===== config.mk =====
export PLATFORM = ihp-sg13g2
export DESIGN_NAME = pwm_fade_ctrl_flat
export DESIGN_NICKNAME = d
export VERILOG_FILES = /design/src/rtl/pwm_fade_ctrl_if.sv /design/src/rtl/pwm_fade_ctrl.sv /design/src/flat_wrapper.sv
export SDC_FILE = /design/constraint.sdc
export NUM_CORES = 1
export LEC_CHECK = 0
export BUFFER_PORTS_ARGS = -buffer_cell sg13g2_buf_2
export CORE_ASPECT_RATIO = 1.75
export CORE_MARGIN = 24
export CORE_UTILIZATION = 50
export CTS_BUF_LIST = sg13g2_buf_2
export CTS_CLUSTER_DIAMETER = 30
export DETAILED_ROUTE_END_ITERATION = 8
export PLACE_DENSITY = 0.73
export SLEW_MARGIN = 0
export SYNTH_ARGS = -nofsm -noshare
export SYNTH_HDL_FRONTEND = slang
export SYNTH_SLANG_ARGS = --single-unit

===== constraint.sdc =====
create_clock -name clk -period 3.3 [get_ports clk]
set_input_delay 0.66 -clock clk [delete_from_list [all_inputs] [get_ports clk]]
set_output_delay 0.66 -clock clk [all_outputs]
set_load 0.01 [all_outputs]

===== src/rtl/pwm_fade_ctrl_if.sv =====
`default_nettype none
// ============================================================================
// Module   : pwm_fade_ctrl_if
// Brief    : Command handshake bundle for the PWM fade ramp sequencer.
// Revision : 1.0 - initial release
// ============================================================================
interface pwm_fade_ctrl_if #(
    parameter int CNT_WIDTH   = 8,
    parameter int DWELL_WIDTH = 16
);
    logic                   cmd_valid;
    logic                   cmd_ready;
    logic [CNT_WIDTH-1:0]   cmd_target;
    logic [CNT_WIDTH-1:0]   cmd_step;
    logic [DWELL_WIDTH-1:0] cmd_dwell;

    modport master (
        output cmd_valid, cmd_target, cmd_step, cmd_dwell,
        input  cmd_ready
    );

    modport slave (
        input  cmd_valid, cmd_target, cmd_step, cmd_dwell,
        output cmd_ready
    );
endinterface
`default_nettype wire


===== src/rtl/pwm_fade_ctrl.sv =====
`default_nettype none
// ============================================================================
// Module   : pwm_fade_ctrl
// Brief    : Steps a PWM compare value toward a commanded target, one step
//            per (dwell+1) PWM periods, updating only on period boundaries.
// Revision : 1.0 - initial release
// ============================================================================
module pwm_fade_ctrl #(
    parameter int CNT_WIDTH   = 8,
    parameter int DWELL_WIDTH = 16
) (
    input  wire                 clk,
    input  wire                 reset,
    pwm_fade_ctrl_if.slave      cmd,
    input  wire                 period_tick,
    input  wire                 abort,
    output logic [CNT_WIDTH-1:0] match,
    output logic                busy,
    output logic                done
);

    typedef enum logic [1:0] {
        S_IDLE = 2'd0,
        S_RAMP = 2'd1,
        S_DONE = 2'd2
    } state_t;

    localparam logic [CNT_WIDTH-1:0]   c_STEP_ONE  = {{(CNT_WIDTH-1){1'b0}}, 1'b1};
    localparam logic [DWELL_WIDTH-1:0] c_DWELL_ONE = {{(DWELL_WIDTH-1){1'b0}}, 1'b1};

    state_t                 r_state;
    state_t                 w_next_state;
    logic [CNT_WIDTH-1:0]   r_match;
    logic [CNT_WIDTH-1:0]   r_target;
    logic [CNT_WIDTH-1:0]   r_step;
    logic [DWELL_WIDTH-1:0] r_dwell;
    logic [DWELL_WIDTH-1:0] r_dwell_cnt;

    logic [CNT_WIDTH-1:0]   w_match_nxt;
    logic [DWELL_WIDTH-1:0] w_dwell_cnt_nxt;
    logic                   w_accept;
    logic                   w_up;
    logic [CNT_WIDTH:0]     w_gap;
    logic [CNT_WIDTH-1:0]   w_stepped;

    assign cmd.cmd_ready = (r_state == S_IDLE) && !abort;
    assign w_accept      = cmd.cmd_valid && cmd.cmd_ready;
    assign match         = r_match;
    assign busy          = (r_state == S_RAMP) || (r_state == S_DONE);
    assign done          = (r_state == S_DONE);

    // Distance is taken one bit wider so the clamp-to-target compare never wraps.
    assign w_up      = r_target > r_match;
    assign w_gap     = w_up ? ({1'b0, r_target} - {1'b0, r_match})
                            : ({1'b0, r_match} - {1'b0, r_target});
    assign w_stepped = (w_gap <= {1'b0, r_step}) ? r_target
                     : (w_up ? (r_match + r_step) : (r_match - r_step));

    always_comb begin
        w_next_state    = r_state;
        w_match_nxt     = r_match;
        w_dwell_cnt_nxt = r_dwell_cnt;
        case (r_state)
            S_IDLE: begin
                if (w_accept) begin
                    w_dwell_cnt_nxt = cmd.cmd_dwell;
                    w_next_state    = (cmd.cmd_target == r_match) ? S_DONE : S_RAMP;
                end
            end
            S_RAMP: begin
                // Abort outranks a coincident tick: no step is taken.
                if (abort) begin
                    w_next_state = S_IDLE;
                end else if (period_tick) begin
                    if (r_dwell_cnt != '0) begin
                        w_dwell_cnt_nxt = r_dwell_cnt - c_DWELL_ONE;
                    end else begin
                        w_dwell_cnt_nxt = r_dwell;
                        w_match_nxt     = w_stepped;
                        if (w_stepped == r_target) begin
                            w_next_state = S_DONE;
                        end
                    end
                end
            end
            S_DONE: begin
                w_next_state = S_IDLE;
            end
            default: begin
                w_next_state = S_IDLE;
            end
        endcase
    end

    always_ff @(posedge clk or negedge reset) begin
        if (!reset) begin
            r_state <= S_IDLE;
        end else begin
            r_state <= w_next_state;
        end
    end

    always_ff @(posedge clk or negedge reset) begin
        if (!reset) begin
            r_match     <= '0;
            r_target    <= '0;
            r_step      <= c_STEP_ONE;
            r_dwell     <= '0;
            r_dwell_cnt <= '0;
        end else begin
            r_match     <= w_match_nxt;
            r_dwell_cnt <= w_dwell_cnt_nxt;
            if (w_accept) begin
                r_target <= cmd.cmd_target;
                r_step   <= (cmd.cmd_step == '0) ? c_STEP_ONE : cmd.cmd_step;
                r_dwell  <= cmd.cmd_dwell;
            end
        end
    end

endmodule
`default_nettype wire

===== src/flat_wrapper.sv =====
// flat-port wrapper written by rule: the top's interface ports become plain ports
module pwm_fade_ctrl_flat 
#(
    parameter int CNT_WIDTH   = 8,
    parameter int DWELL_WIDTH = 16
)
  (clk, reset, period_tick, abort, match, busy, done, cmd_cmd_valid, cmd_cmd_target, cmd_cmd_step, cmd_cmd_dwell, cmd_cmd_ready);
  pwm_fade_ctrl_if #(.CNT_WIDTH(CNT_WIDTH), .DWELL_WIDTH(DWELL_WIDTH)) cmd_i ();
  input  wire clk;
  input  wire reset;
  input  wire period_tick;
  input  wire abort;
  output logic [CNT_WIDTH-1:0] match;
  output logic busy;
  output logic done;
  input wire logic [$bits(cmd_i.cmd_valid)-1:0] cmd_cmd_valid;
  input wire logic [$bits(cmd_i.cmd_target)-1:0] cmd_cmd_target;
  input wire logic [$bits(cmd_i.cmd_step)-1:0] cmd_cmd_step;
  input wire logic [$bits(cmd_i.cmd_dwell)-1:0] cmd_cmd_dwell;
  output wire logic [$bits(cmd_i.cmd_ready)-1:0] cmd_cmd_ready;
  assign cmd_i.cmd_valid = cmd_cmd_valid;
  assign cmd_i.cmd_target = cmd_cmd_target;
  assign cmd_i.cmd_step = cmd_cmd_step;
  assign cmd_i.cmd_dwell = cmd_cmd_dwell;
  assign cmd_cmd_ready = cmd_i.cmd_ready;
  pwm_fade_ctrl #(.CNT_WIDTH(CNT_WIDTH), .DWELL_WIDTH(DWELL_WIDTH)) u_core (.clk(clk), .reset(reset), .cmd(cmd_i), .period_tick(period_tick), .abort(abort), .match(match), .busy(busy), .done(done));
endmodule

# --- Yosys cells after proc, flatten, opt, wreduce, memory -nomap -nowiden ---
# Cells that the tools add are included.
totals:
  output_inout_bits: 11
  elab_cells: 52
  register_bits: 58
  input_bits: 37
op_classes:
  bitwise: 2
  n_lt_le_gt_ge: 2
  n_reduce_logical: 11
  eq_ne: 10
  addsub: 5
  mux: 16
ops:
  columns: ["operator", "n"]
  rows:
  - ["16-bit two-way mux", 4]
  - ["16-bit one-hot mux with 2 select lines", 1]
  - ["8-bit two-way mux", 3]
  - ["8-bit by 8-bit subtractor with 9-bit output", 2]
  - ["8-bit == test", 2]
  - ["16-bit nonzero test", 1]
  - ["16-bit by 1-bit subtractor with 16-bit output (second input constant)", 1]
  - ["2-bit two-way mux", 6]
  - ["4-bit AND reduction", 3]
  - ["9-bit by 8-bit <= comparator with 1-bit output", 1]
  - ["9-bit two-way mux", 1]
  - ["3-bit != test (second input constant)", 3]
  - ["8-bit adder", 1]
  - ["8-bit greater-than comparator", 1]
  - ["8-bit zero test", 1]
  - ["8-bit subtractor", 1]
  - ["2-bit != test (second input constant)", 2]
  - ["2-bit one-hot mux with 2 select lines", 1]
  - ["2-bit by 1-bit == test with 1-bit output (second input constant)", 1]
  - ["2-bit == test (second input constant)", 1]
  - ["1-bit logical AND", 2]
  - ["2-bit zero test", 1]
  - ["2-bit by 1-bit != test with 1-bit output (second input constant)", 1]
  - ["1-bit NOT", 2]
  - ["other kinds (3)", 3]

# --- Logic depth before layout (Yosys ltp) ---
# Gate-level depths: netlist (run 1).
logic_depth:
  ltp_word: 10
  mapped_depth: 18
  ltp_nobuf: 13

# --- Least setup slack after synthesis (run 1) ---
# No wires, ideal clock.
synth_path:
  path_type: "reg-to-reg"
  start: "reg u_core.r_match[5], in the netlist u_core.match[5]"
  end: "reg u_core.r_match[0], in the netlist u_core.match[0]"
  slack_ns: 0.886
  path_buffers: 5
  synth_period_minus_slack_ns: 2.414
  setup_ns: 0.128
  stages_incl_launch_ff: 19
  required_time_ns: 3.172
  t_arrival_ns: 2.286
  cell_sequence: "dfrbpq_1 -> buf_8 -> xnor2_1 -> and3_1 -> buf_8 -> and3_1 -> buf_8 -> nor2_2 -> o21ai_1 -> buf_8 -> mux2_1 -> xnor2_1 -> a22oi_1 -> a221oi_1 -> nor3_1 -> nor4_2 -> buf_8 -> mux2_1 -> a22oi_1"
synth_between:
  elab_chain_cells: 4
  elab_cells_between_ends: 7
  cone_classes: "add/sub (2); order compare (2); mux (3)"
synth_rtl:
  columns: ["element", "line_no", "rtl"]
  rows:
  - ["from (decl)", "pwm_fade_ctrl.sv:33", "logic [CNT_WIDTH-1:0] r_match;"]
  - ["from (signal assigned)", "pwm_fade_ctrl.sv:111", "r_match <= w_match_nxt;"]
  - ["8-bit by 8-bit subtractor with 9-bit output, or another cell as far along", "pwm_fade_ctrl.sv:55", ": ({1'b0, r_match} - {1'b0, r_target});"]
  - ["9-bit two-way mux", "pwm_fade_ctrl.sv:54", "assign w_gap = w_up ? ({1'b0, r_target} - {1'b0, r_match})"]
  - ["9-bit by 8-bit <= comparator with 1-bit output", "pwm_fade_ctrl.sv:56", "assign w_stepped = (w_gap <= {1'b0, r_step}) ? r_target"]
  - ["8-bit two-way mux *", "pwm_fade_ctrl.sv:56", null]
# Every way passes the cells marked *; elsewhere a longest branch is shown, timed or not.
# A chain may end at the register's enable or synchronous reset.

# --- Final worst setup path (run 1) ---
layout_path:
  start: "reg u_core.r_match[0], in the netlist u_core.match[0]"
  end: "reg u_core.r_match[1], in the netlist u_core.match[1]"
# Same word-level chain as after synthesis.

==> results of run 1 <==
layout make-up:
class	count	area [um2]
timing repair buffer	96	784
fill	918	6980
inverter	30	163
clock inverter	6	32.7
multi-input combinational	441	4570
clock buffer	17	154
sequential	58	2840
power groups by stage:
stage / sequential, uW / clock, uW / combinational (uW)
after floorplan: 1240 / 0 / 454
after global placement: 1280 / 0 / 537
after detailed placement: 1280 / 0 / 554
after CTS: 1270 / 283 / 560
after global routing: 1280 / 317 / 626
final: 1270 / 279 / 566
cell usage after synthesis, types with 13 or more instances:
master / n / area, um2
nor2b_1: 15 / 136
inv_1: 30 / 163
xnor2_1: 25 / 363
nor3_1: 25 / 227
a22oi_1: 23 / 250
dfrbpq_1: 58 / 2840
o21ai_1: 89 / 807
nand2_1: 42 / 305
buf_1: 25 / 181
nand2b_1: 19 / 172
mux2_1: 28 / 508
and2_1: 13 / 118
nor2_1: 55 / 399
a21oi_1: 33 / 299
repair_timing:
| item | in CTS | in global routing |
|---|---|---|
| resized for setup | 0 | 0 |
| setup endpoints to repair | 0 | 8 |
| setup buffers | 0 | 2 |
critical path: stages (launching register included):
cell      delay, ns
dfrbpq_1       0.26
nor2b_2        0.21
nand2_2        0.09
a221oi_1       0.16
buf_2          0.13
o21ai_1        0.13
a21oi_1        0.14
mux2_1         0.19
a221oi_1       0.25
o21ai_1        0.13
a221oi_1       0.22
nor3_1         0.11
nor4_2         0.22
buf_1          0.26
buf_1          0.14
o21ai_1        0.08
a22oi_1        0.11
sequential cells by signal (all words and copies together), names as in the netlist:
name and count:
u_core.r_target 8, u_core.match 8, u_core.r_step 8, u_core.r_state 2
u_core.r_dwell_cnt 16, u_core.r_dwell 16
metal layers:
metal | part of all wire | wire (um) | global-route usage | vias to the layer above
Metal5 | 0.00064 | 11 | 0 | -
Metal4 | 0.089 | 1530 | 0.00732 | 4
Metal1 | - | - | - | 2190
Metal3 | 0.37 | 6340 | 0.0989 | 200
Metal2 | 0.54 | 9370 | 0.223 | 2035
layout by cell type, fill, tap and decap left out, types with 4 or more instances in the layout:
cell and n:
nand4_1 5, nor4_1 8, dfrbpq_1 58, a22oi_1 23
buf_2 65, a21o_1 7, nand3_1 7, and3_1 4
inv_1 36, xnor2_1 25, o21ai_1 89, nor3_1 25
nand2b_1 19, nand2_1 42, mux2_1 28, xor2_1 7
nor2b_1 15, and2_1 13, nor4_2 6, nor2_1 55
a21oi_1 33, a221oi_1 12, buf_1 48
final timing paths:
kind                                            start                     end  slack (ns)  cells after the start
worst max register to register        u_core.match[0]         u_core.match[1]        0.38                     16
worst max-delay path                  u_core.match[0]         u_core.match[1]        0.38                     16
min in group asynchronous                       reset   u_core.r_dwell_cnt[3]        0.58                      1
worst min-delay path            u_core.r_dwell_cnt[5]   u_core.r_dwell_cnt[5]        0.30                      2
max in group asynchronous                       reset  u_core.r_dwell_cnt[11]        1.95                      4
worst min register to register  u_core.r_dwell_cnt[5]   u_core.r_dwell_cnt[5]        0.30                      2
logic make-up (layout without fill, tap and decap cells):
family,after synthesis,after routing
xor+xnor,32,32
flops,58,58
compound gates,166,166
mux,28,28
buf+inv,72,149
simple gates,215,215
through the flow:
stage | area [um2] | setup slack (ns) | hold WS [ns] | total power (uW)
after floorplan | 8050 | 0.886 | 0.268 | 1690
after global placement | 8340 | 0.338 | 0.278 | 1810
after detailed placement | 8340 | 0.251 | 0.283 | 1830
after CTS | 8530 | 0.232 | 0.302 | 2110
after global routing | 8550 | 0.0983 | 0.323 | 2220
final | 8550 | 0.378 | 0.298 | 2110
==> out/qor.yml, run 1 <==
finish:
  area_growth_pct: 6.15
  layout.cells.non_filler: 648
  post-route-util: 0.550
  layout-drive-gt1-share: 0.122
  final_nets: 681
  antennaDiodeCount: 0
floorplanning:
  io_pins: 48
  start_util: 0.519
  rows: 43
  dieWidth_um: 144
  die_h_um: 216
  die_area_mm2: 0.0311
  core_mm2: 0.0155
  nWellTaps: 0
global_route:
  grt_pass1_wl_um: 27000
  grt_pass1_vias: 4106
  antenna_found_initial: 0
  grt_max_degree: 17
  grt_usage: 0.0785
  overflow: 0
routing:
  routedWlPerCell_um: 26.6
  drt_iter0_markers: 339
  vias_per_cell: 6.83
  dr.pass1.iters: 5
  vias: 4429
  drc_errors: 0
  drtAntennaViolNets: 0
  drt-total-wl_um: 17300
sta:
  skew_ns: 0.0172
  fmax_mhz: 342
  setup_viol: 0
  fin_crit_sh: 0.885
  min_period_ns: 2.92
  rsz0062_at_grt: "false"
  setup_tns_ns: 0
  slew_headroom: 0.813
  hold_viol: 0
  worst_pin_slew_ns: 0.468
  final_max_slew_viol_count: 0
  drv_fanout: 1
clock_tree:
  clk_latency_ns: 0.33
  clkSlewWorstSetupHoldPaths_ns: 0.06
  cts-root-buf: "buf_2"
  cts_buffer_depth: 2
  cts_buffers: 17
  cts.sinks: 58
  cts_max_level: 4
  cts_tree: "built"
  holdBufCountCts: 0
power:
  intPower_uw: 1520
  max-vdd-ir-drop_v: 0.00220
  p_leak_uw: 0.470
  combPwrFrac: 0.268
  clkPwrFrac: 0.132
  p_sw_frac: 0.281
  p_sw_uw: 595
  seq_power_share: 0.600
  power_density_mw_per_mm2: 247
synthesis:
  synth_area_mm2: 0.00805
  yosysWarnings: 1
  synth-simple-area-share: 0.242
  synth_cells: 571
  synthXorXnorAreaFrac: 0.0577
  yosysSeqAreaShare: 0.353
  syn_area_per_cell_um2: 14.1
  synth.distinct_cells: 35
  synth_flop_cell: "dfrbpq_1"
  synth_seq_cells: 58
  synth_nets: 608
  muxShareOfSynthArea: 0.0631
  synth-compound-area-share: 0.205
  synth_comb_area_leader: "simple AND/OR/NAND/NOR gates"
critical_path:
  path_class: "flop to flop"
  critPathMaxFanout: 8
  cp.required_ns: 3.50
  crit_path_end_kind: "flop"
  start_kind: "flop"
  crit_arrival_ns: 3.12
flow_run:
  drv_cap: 0
place:
  hpwl_um: 13900
  routabilityCongestion: 0.519
  place_inst: 623
  port_buffers: 47
status:
  violations: "fanout limit"
  status: "finished, violations left"
hold_path:
  hold_class: "flop to flop"
Power figures use the tool's default switching activity.
==> inputs of run 2 (changes only) <==
clock period = 3.5 ns   (was 3.3 ns; I/O delays follow)
==> out/qor.yml, run 2 (synthesis results as in run 1) <==
clock_tree:
  post_cts_resized: 0
  cts_max_level: 4
  clk_latency_ns: 0.33
  cts_tree: "built"
  cts-root-buf: "buf_2"
  clkSlewWorstSetupHoldPaths_ns: 0.06
  cts.sinks: 58
  cts_buffers: 17
  cts_buffer_depth: 2
  holdBufCountCts: 0
  post-cts-setup-buffer-count: 0
sta:
  fmax_mhz: 314
  drv_fanout: 1
  hold_viol: 0
  skew_ns: 0.0175
  final_max_slew_viol_count: 0
  rsz0062_at_grt: "false"
  setup_viol: 0
  setup_tns_ns: 0
  worst_pin_slew_ns: 0.388
  slew_headroom: 0.845
  whs_ns: 0.296
  min_period_ns: 3.18
  fin_crit_sh: 0.910
hold_path:
  hp-start: "u_core.r_dwell_cnt[11]"
  hold_class: "flop to flop"
floorplanning:
  core_mm2: 0.0155
  io_pins: 48
  start_util: 0.519
  dieWidth_um: 144
  die_area_mm2: 0.0311
  rows: 43
  nWellTaps: 0
  die_h_um: 216
place:
  hpwl_um: 13800
  place_inst: 620
  routabilityCongestion: 0.532
  port_buffers: 47
routing:
  dr.pass1.iters: 4
  routedWlPerCell_um: 26.6
  drt-total-wl_um: 17100
  drtAntennaViolNets: 0
  drt_iter0_markers: 382
  vias_per_cell: 6.85
  vias: 4407
  drc_errors: 0
critical_path:
  cp.required_ns: 3.69
  path_cells: "buf_1, and2_1, a21oi_1, a221oi_1, o21ai_1, o21ai_1, mux2_1, xnor2_1, a22oi_1, a221oi_1, nor3_1, nor4_2, buf_1, mux2_1, a22oi_1"
  reg2reg_from: "u_core.match[2]"
  crit_arrival_ns: 3.38
  start_kind: "flop"
  path_class: "flop to flop"
  critical_path.max_stage_delay_ns: 0.35
  worstPathBufferInverterCount: 2
  crit_start: "u_core.match[2]"
  crit_slowest_cell: "a221oi_1"
  critPathMaxFanout: 8
  regToRegSetupSlack_ns: 0.32
  path_delay_family: "compound AO/OA/AOI/OAI gates"
  crit_path_end_kind: "flop"
finish:
  register_area_mm2: 0.00284
  final_nets: 676
  fill_cells: 897
  final_cell_mix: "89 x o21ai_1, 64 x buf_2, 58 x dfrbpq_1"
  layout_commonest_cell: "o21ai_1"
  layout.cells.non_filler: 643
  antennaDiodeCount: 0
  largestRegisters: "u_core.r_dwell x16, u_core.r_dwell_cnt x16"
  area_growth_pct: 5.68
  multi_input_area_mm2: 0.00457
  layout-drive-gt1-share: 0.121
status:
  violations: "fanout limit"
  status: "finished, violations left"
global_route:
  antenna_found_initial: 0
  grt_max_degree: 17
  grt_usage: 0.0783
  grt_pass1_wl_um: 26800
  grt_pass1_vias: 4151
  overflow: 0
flow_run:
  drv_cap: 0
power:
  p_leak_uw: 0.474
  power_density_mw_per_mm2: 233
  max-vdd-ir-drop_v: 0.00317
==> run 2: routing by layer <==
metal   up-vias  wire length (um)  GRT usage
Metal1     2178                 -          -
Metal2     1991              9160      0.214
Metal3      230              6220      0.103
Metal4        8              1680     0.0106
Metal5        -                60          0
==> run 2: worst register-to-register path, stage by stage, from the launching register on <==
cell      delay (ns)
dfrbpq_1        0.24
buf_1           0.17
and2_1          0.13
a21oi_1         0.08
a221oi_1        0.35
o21ai_1         0.18
o21ai_1         0.25
mux2_1          0.22
xnor2_1         0.10
a22oi_1         0.09
a221oi_1        0.19
nor3_1          0.10
nor4_2          0.35
buf_1           0.29
mux2_1          0.22
a22oi_1         0.09
==> run 2: path summary, 6_finish.rpt <==
| check | endpoint | cells after the start |
|---|---|---|
| worst min register to register | u_core.r_dwell_cnt[11] | 2 |
| max in group asynchronous | u_core.r_dwell_cnt[10] | 4 |
| worst max register to register | u_core.match[0] | 15 |
| worst max-delay path | u_core.match[0] | 15 |
| worst min-delay path | u_core.r_dwell_cnt[11] | 2 |
| min in group asynchronous | u_core.r_dwell_cnt[3] | 1 |
==> run 2: area by class of cell <==
cell class / count / share of cell area
Timing Repair Buffer: 91 / 0.0877
Inverter: 30 / 0.0192
Clock inverter: 6 / 0.00384
Clock buffer: 17 / 0.0181
Sequential cell: 58 / 0.334
Multi-Input combinational cell: 441 / 0.537
==> run 2: through the flow <==
step                      worst slack [ns]  power, uW  utilization  cell area (um2)
final                                0.315       1980        0.548             8510
after global routing                0.0748       2090        0.548             8510
after CTS                            0.369       1990        0.548             8510
after detailed placement             0.405       1730        0.536             8320
after global placement               0.555       1710        0.536             8320
after floorplan                       1.09       1600            -             8050
==> run 2: where the power goes <==
group	internal, uW	switching, uW
clock	99.1	159
sequential	1100	97.5
combinational	229	296
total	1430	553
==> inputs of run 3 (changes only) <==
CORE_ASPECT_RATIO = 1.25   (was 1.75)
==> out/qor.yml, run 3 (synthesis results as in run 1) <==
status:
  status: "finished, violations left"
  violations: "fanout limit"
critical_path:
  path_class: "flop to flop"
  worstPathBufferInverterCount: 3
  start_kind: "flop"
  path_cells: "xnor2_1, and3_1, nor2b_1, nand2b_1, a21oi_2, buf_1, a21oi_1, a22oi_1, xnor2_1, a21o_1, nor3_1, nor4_2, buf_1, buf_1, or4_1, nand4_1"
  crit_path_end_kind: "flop"
  critical_path.max_stage_delay_ns: 0.31
  path_delay_family: "simple AND/OR/NAND/NOR gates"
  crit_arrival_ns: 3.20
  crit_slowest_cell: "and3_1"
  cp.required_ns: 3.69
  critPathMaxFanout: 8
  cpMostUsedCell: "buf_1"
sta:
  drv_fanout: 1
  skew_ns: 0.0124
  rsz0062_at_grt: "false"
  setup_viol: 0
  hold_viol: 0
  fmax_mhz: 332
  min_period_ns: 3.01
  final_max_slew_viol_count: 0
  setup_tns_ns: 0
  worst_pin_slew_ns: 0.434
  fin_crit_sh: 0.860
  slew_headroom: 0.827
clock_tree:
  cts_buffer_depth: 2
  cts_buffers: 17
  post_cts_resized: 0
  cts-root-buf: "buf_2"
  post-cts-setup-buffer-count: 0
  cts_tree: "built"
  clkSlewWorstSetupHoldPaths_ns: 0.05
  holdBufCountCts: 0
  clk_latency_ns: 0.33
  cts_max_level: 4
  cts.sinks: 58
place:
  routabilityCongestion: 0.504
  port_buffers: 47
  hpwl_um: 13400
power:
  p_total_uw: 1980
  power_density_mw_per_mm2: 233
  p_leak_uw: 0.465
  max-vdd-ir-drop_v: 0.00251
global_route:
  grt_pass1_vias: 4201
  overflow: 0
  grt_usage: 0.0751
  antenna_found_initial: 0
  grt_max_degree: 17
  grt_pass1_wl_um: 26600
floorplanning:
  dieWidth_um: 161
  die_area_mm2: 0.0307
  start_util: 0.522
  core_mm2: 0.0154
  nWellTaps: 0
  rows: 36
  die_h_um: 190
  io_pins: 48
routing:
  dr.pass1.iters: 5
  drtAntennaViolNets: 0
  routedWlPerCell_um: 25.9
  drt_iter0_markers: 405
  drt-total-wl_um: 16600
  vias: 4324
  vias_per_cell: 6.74
  drc_errors: 0
finish:
  layout-drive-gt1-share: 0.121
  largestRegisters: "u_core.r_dwell x16, u_core.r_dwell_cnt x16"
  area_growth_pct: 5.59
  final_cell_mix: "89 x o21ai_1, 64 x buf_2, 58 x dfrbpq_1"
  layout_commonest_cell: "o21ai_1"
  antennaDiodeCount: 0
  fill_cells: 900
  final_nets: 675
flow_run:
  drv_cap: 0
hold_path:
  hold_class: "flop to flop"
## run 3: power by group
part	internal [uW]	switching [uW]	total [uW]
sequential	1100	97.0	1200
combinational	228	295	524
clock	99.1	156	256
## run 3: final timing paths
path	to	start	depth (start not counted)	slack (ns)
hold reg to reg	u_core.r_dwell_cnt[11]	u_core.r_dwell_cnt[11]	2	0.30
max in group asynchronous	u_core.match[4]	reset	4	2.11
hold / removal	u_core.r_dwell_cnt[11]	u_core.r_dwell_cnt[11]	2	0.30
setup reg to reg	u_core.match[5]	u_core.match[5]	16	0.49
setup / recovery	u_core.match[5]	u_core.match[5]	16	0.49
min in group asynchronous	u_core.r_dwell_cnt[2]	reset	2	0.78
## run 3: cell type report
cell class	count	area, um2	area share
Multi-Input combinational cell	441	4570	0.538
Sequential cell	58	2840	0.334
Timing Repair Buffer	90	738	0.0869
Inverter	30	163	0.0192
Clock buffer	17	154	0.0181
Clock inverter	6	32.7	0.00384
## run 3: through the flow
step / area, um2 / worst slack (ns) / hold slack, ns / utilization / cells
CTS: 8500 / 0.520 / 0.297 / 0.551 / 642
floorplan: 8050 / 1.09 / 0.268 / - / 571
global route: 8500 / 0.209 / 0.321 / 0.551 / 642
finish: 8500 / 0.490 / 0.297 / 0.551 / 642
global placement: 8310 / 0.640 / 0.276 / 0.539 / 619
detailed placement: 8310 / 0.543 / 0.284 / 0.539 / 619
## run 3: worst register-to-register path: stages (launching register included)
cell and delay (ns):
dfrbpq_1 0.28, xnor2_1 0.28, and3_1 0.31, nor2b_1 0.15, nand2b_1 0.14, a21oi_2 0.22, buf_1 0.22, a21oi_1 0.07
a22oi_1 0.12, xnor2_1 0.11, a21o_1 0.11, nor3_1 0.05, nor4_2 0.27, buf_1 0.19, buf_1 0.15, or4_1 0.12
nand4_1 0.09
## run 3: per-layer routing
metal / GRT usage / vias to the layer above / wire (um)
Metal5: 0 / - / 0
Metal2: 0.206 / 1992 / 9220
Metal3: 0.103 / 159 / 6460
Metal4: 0.00351 / 0 / 955
Metal1: - / 2173 / -
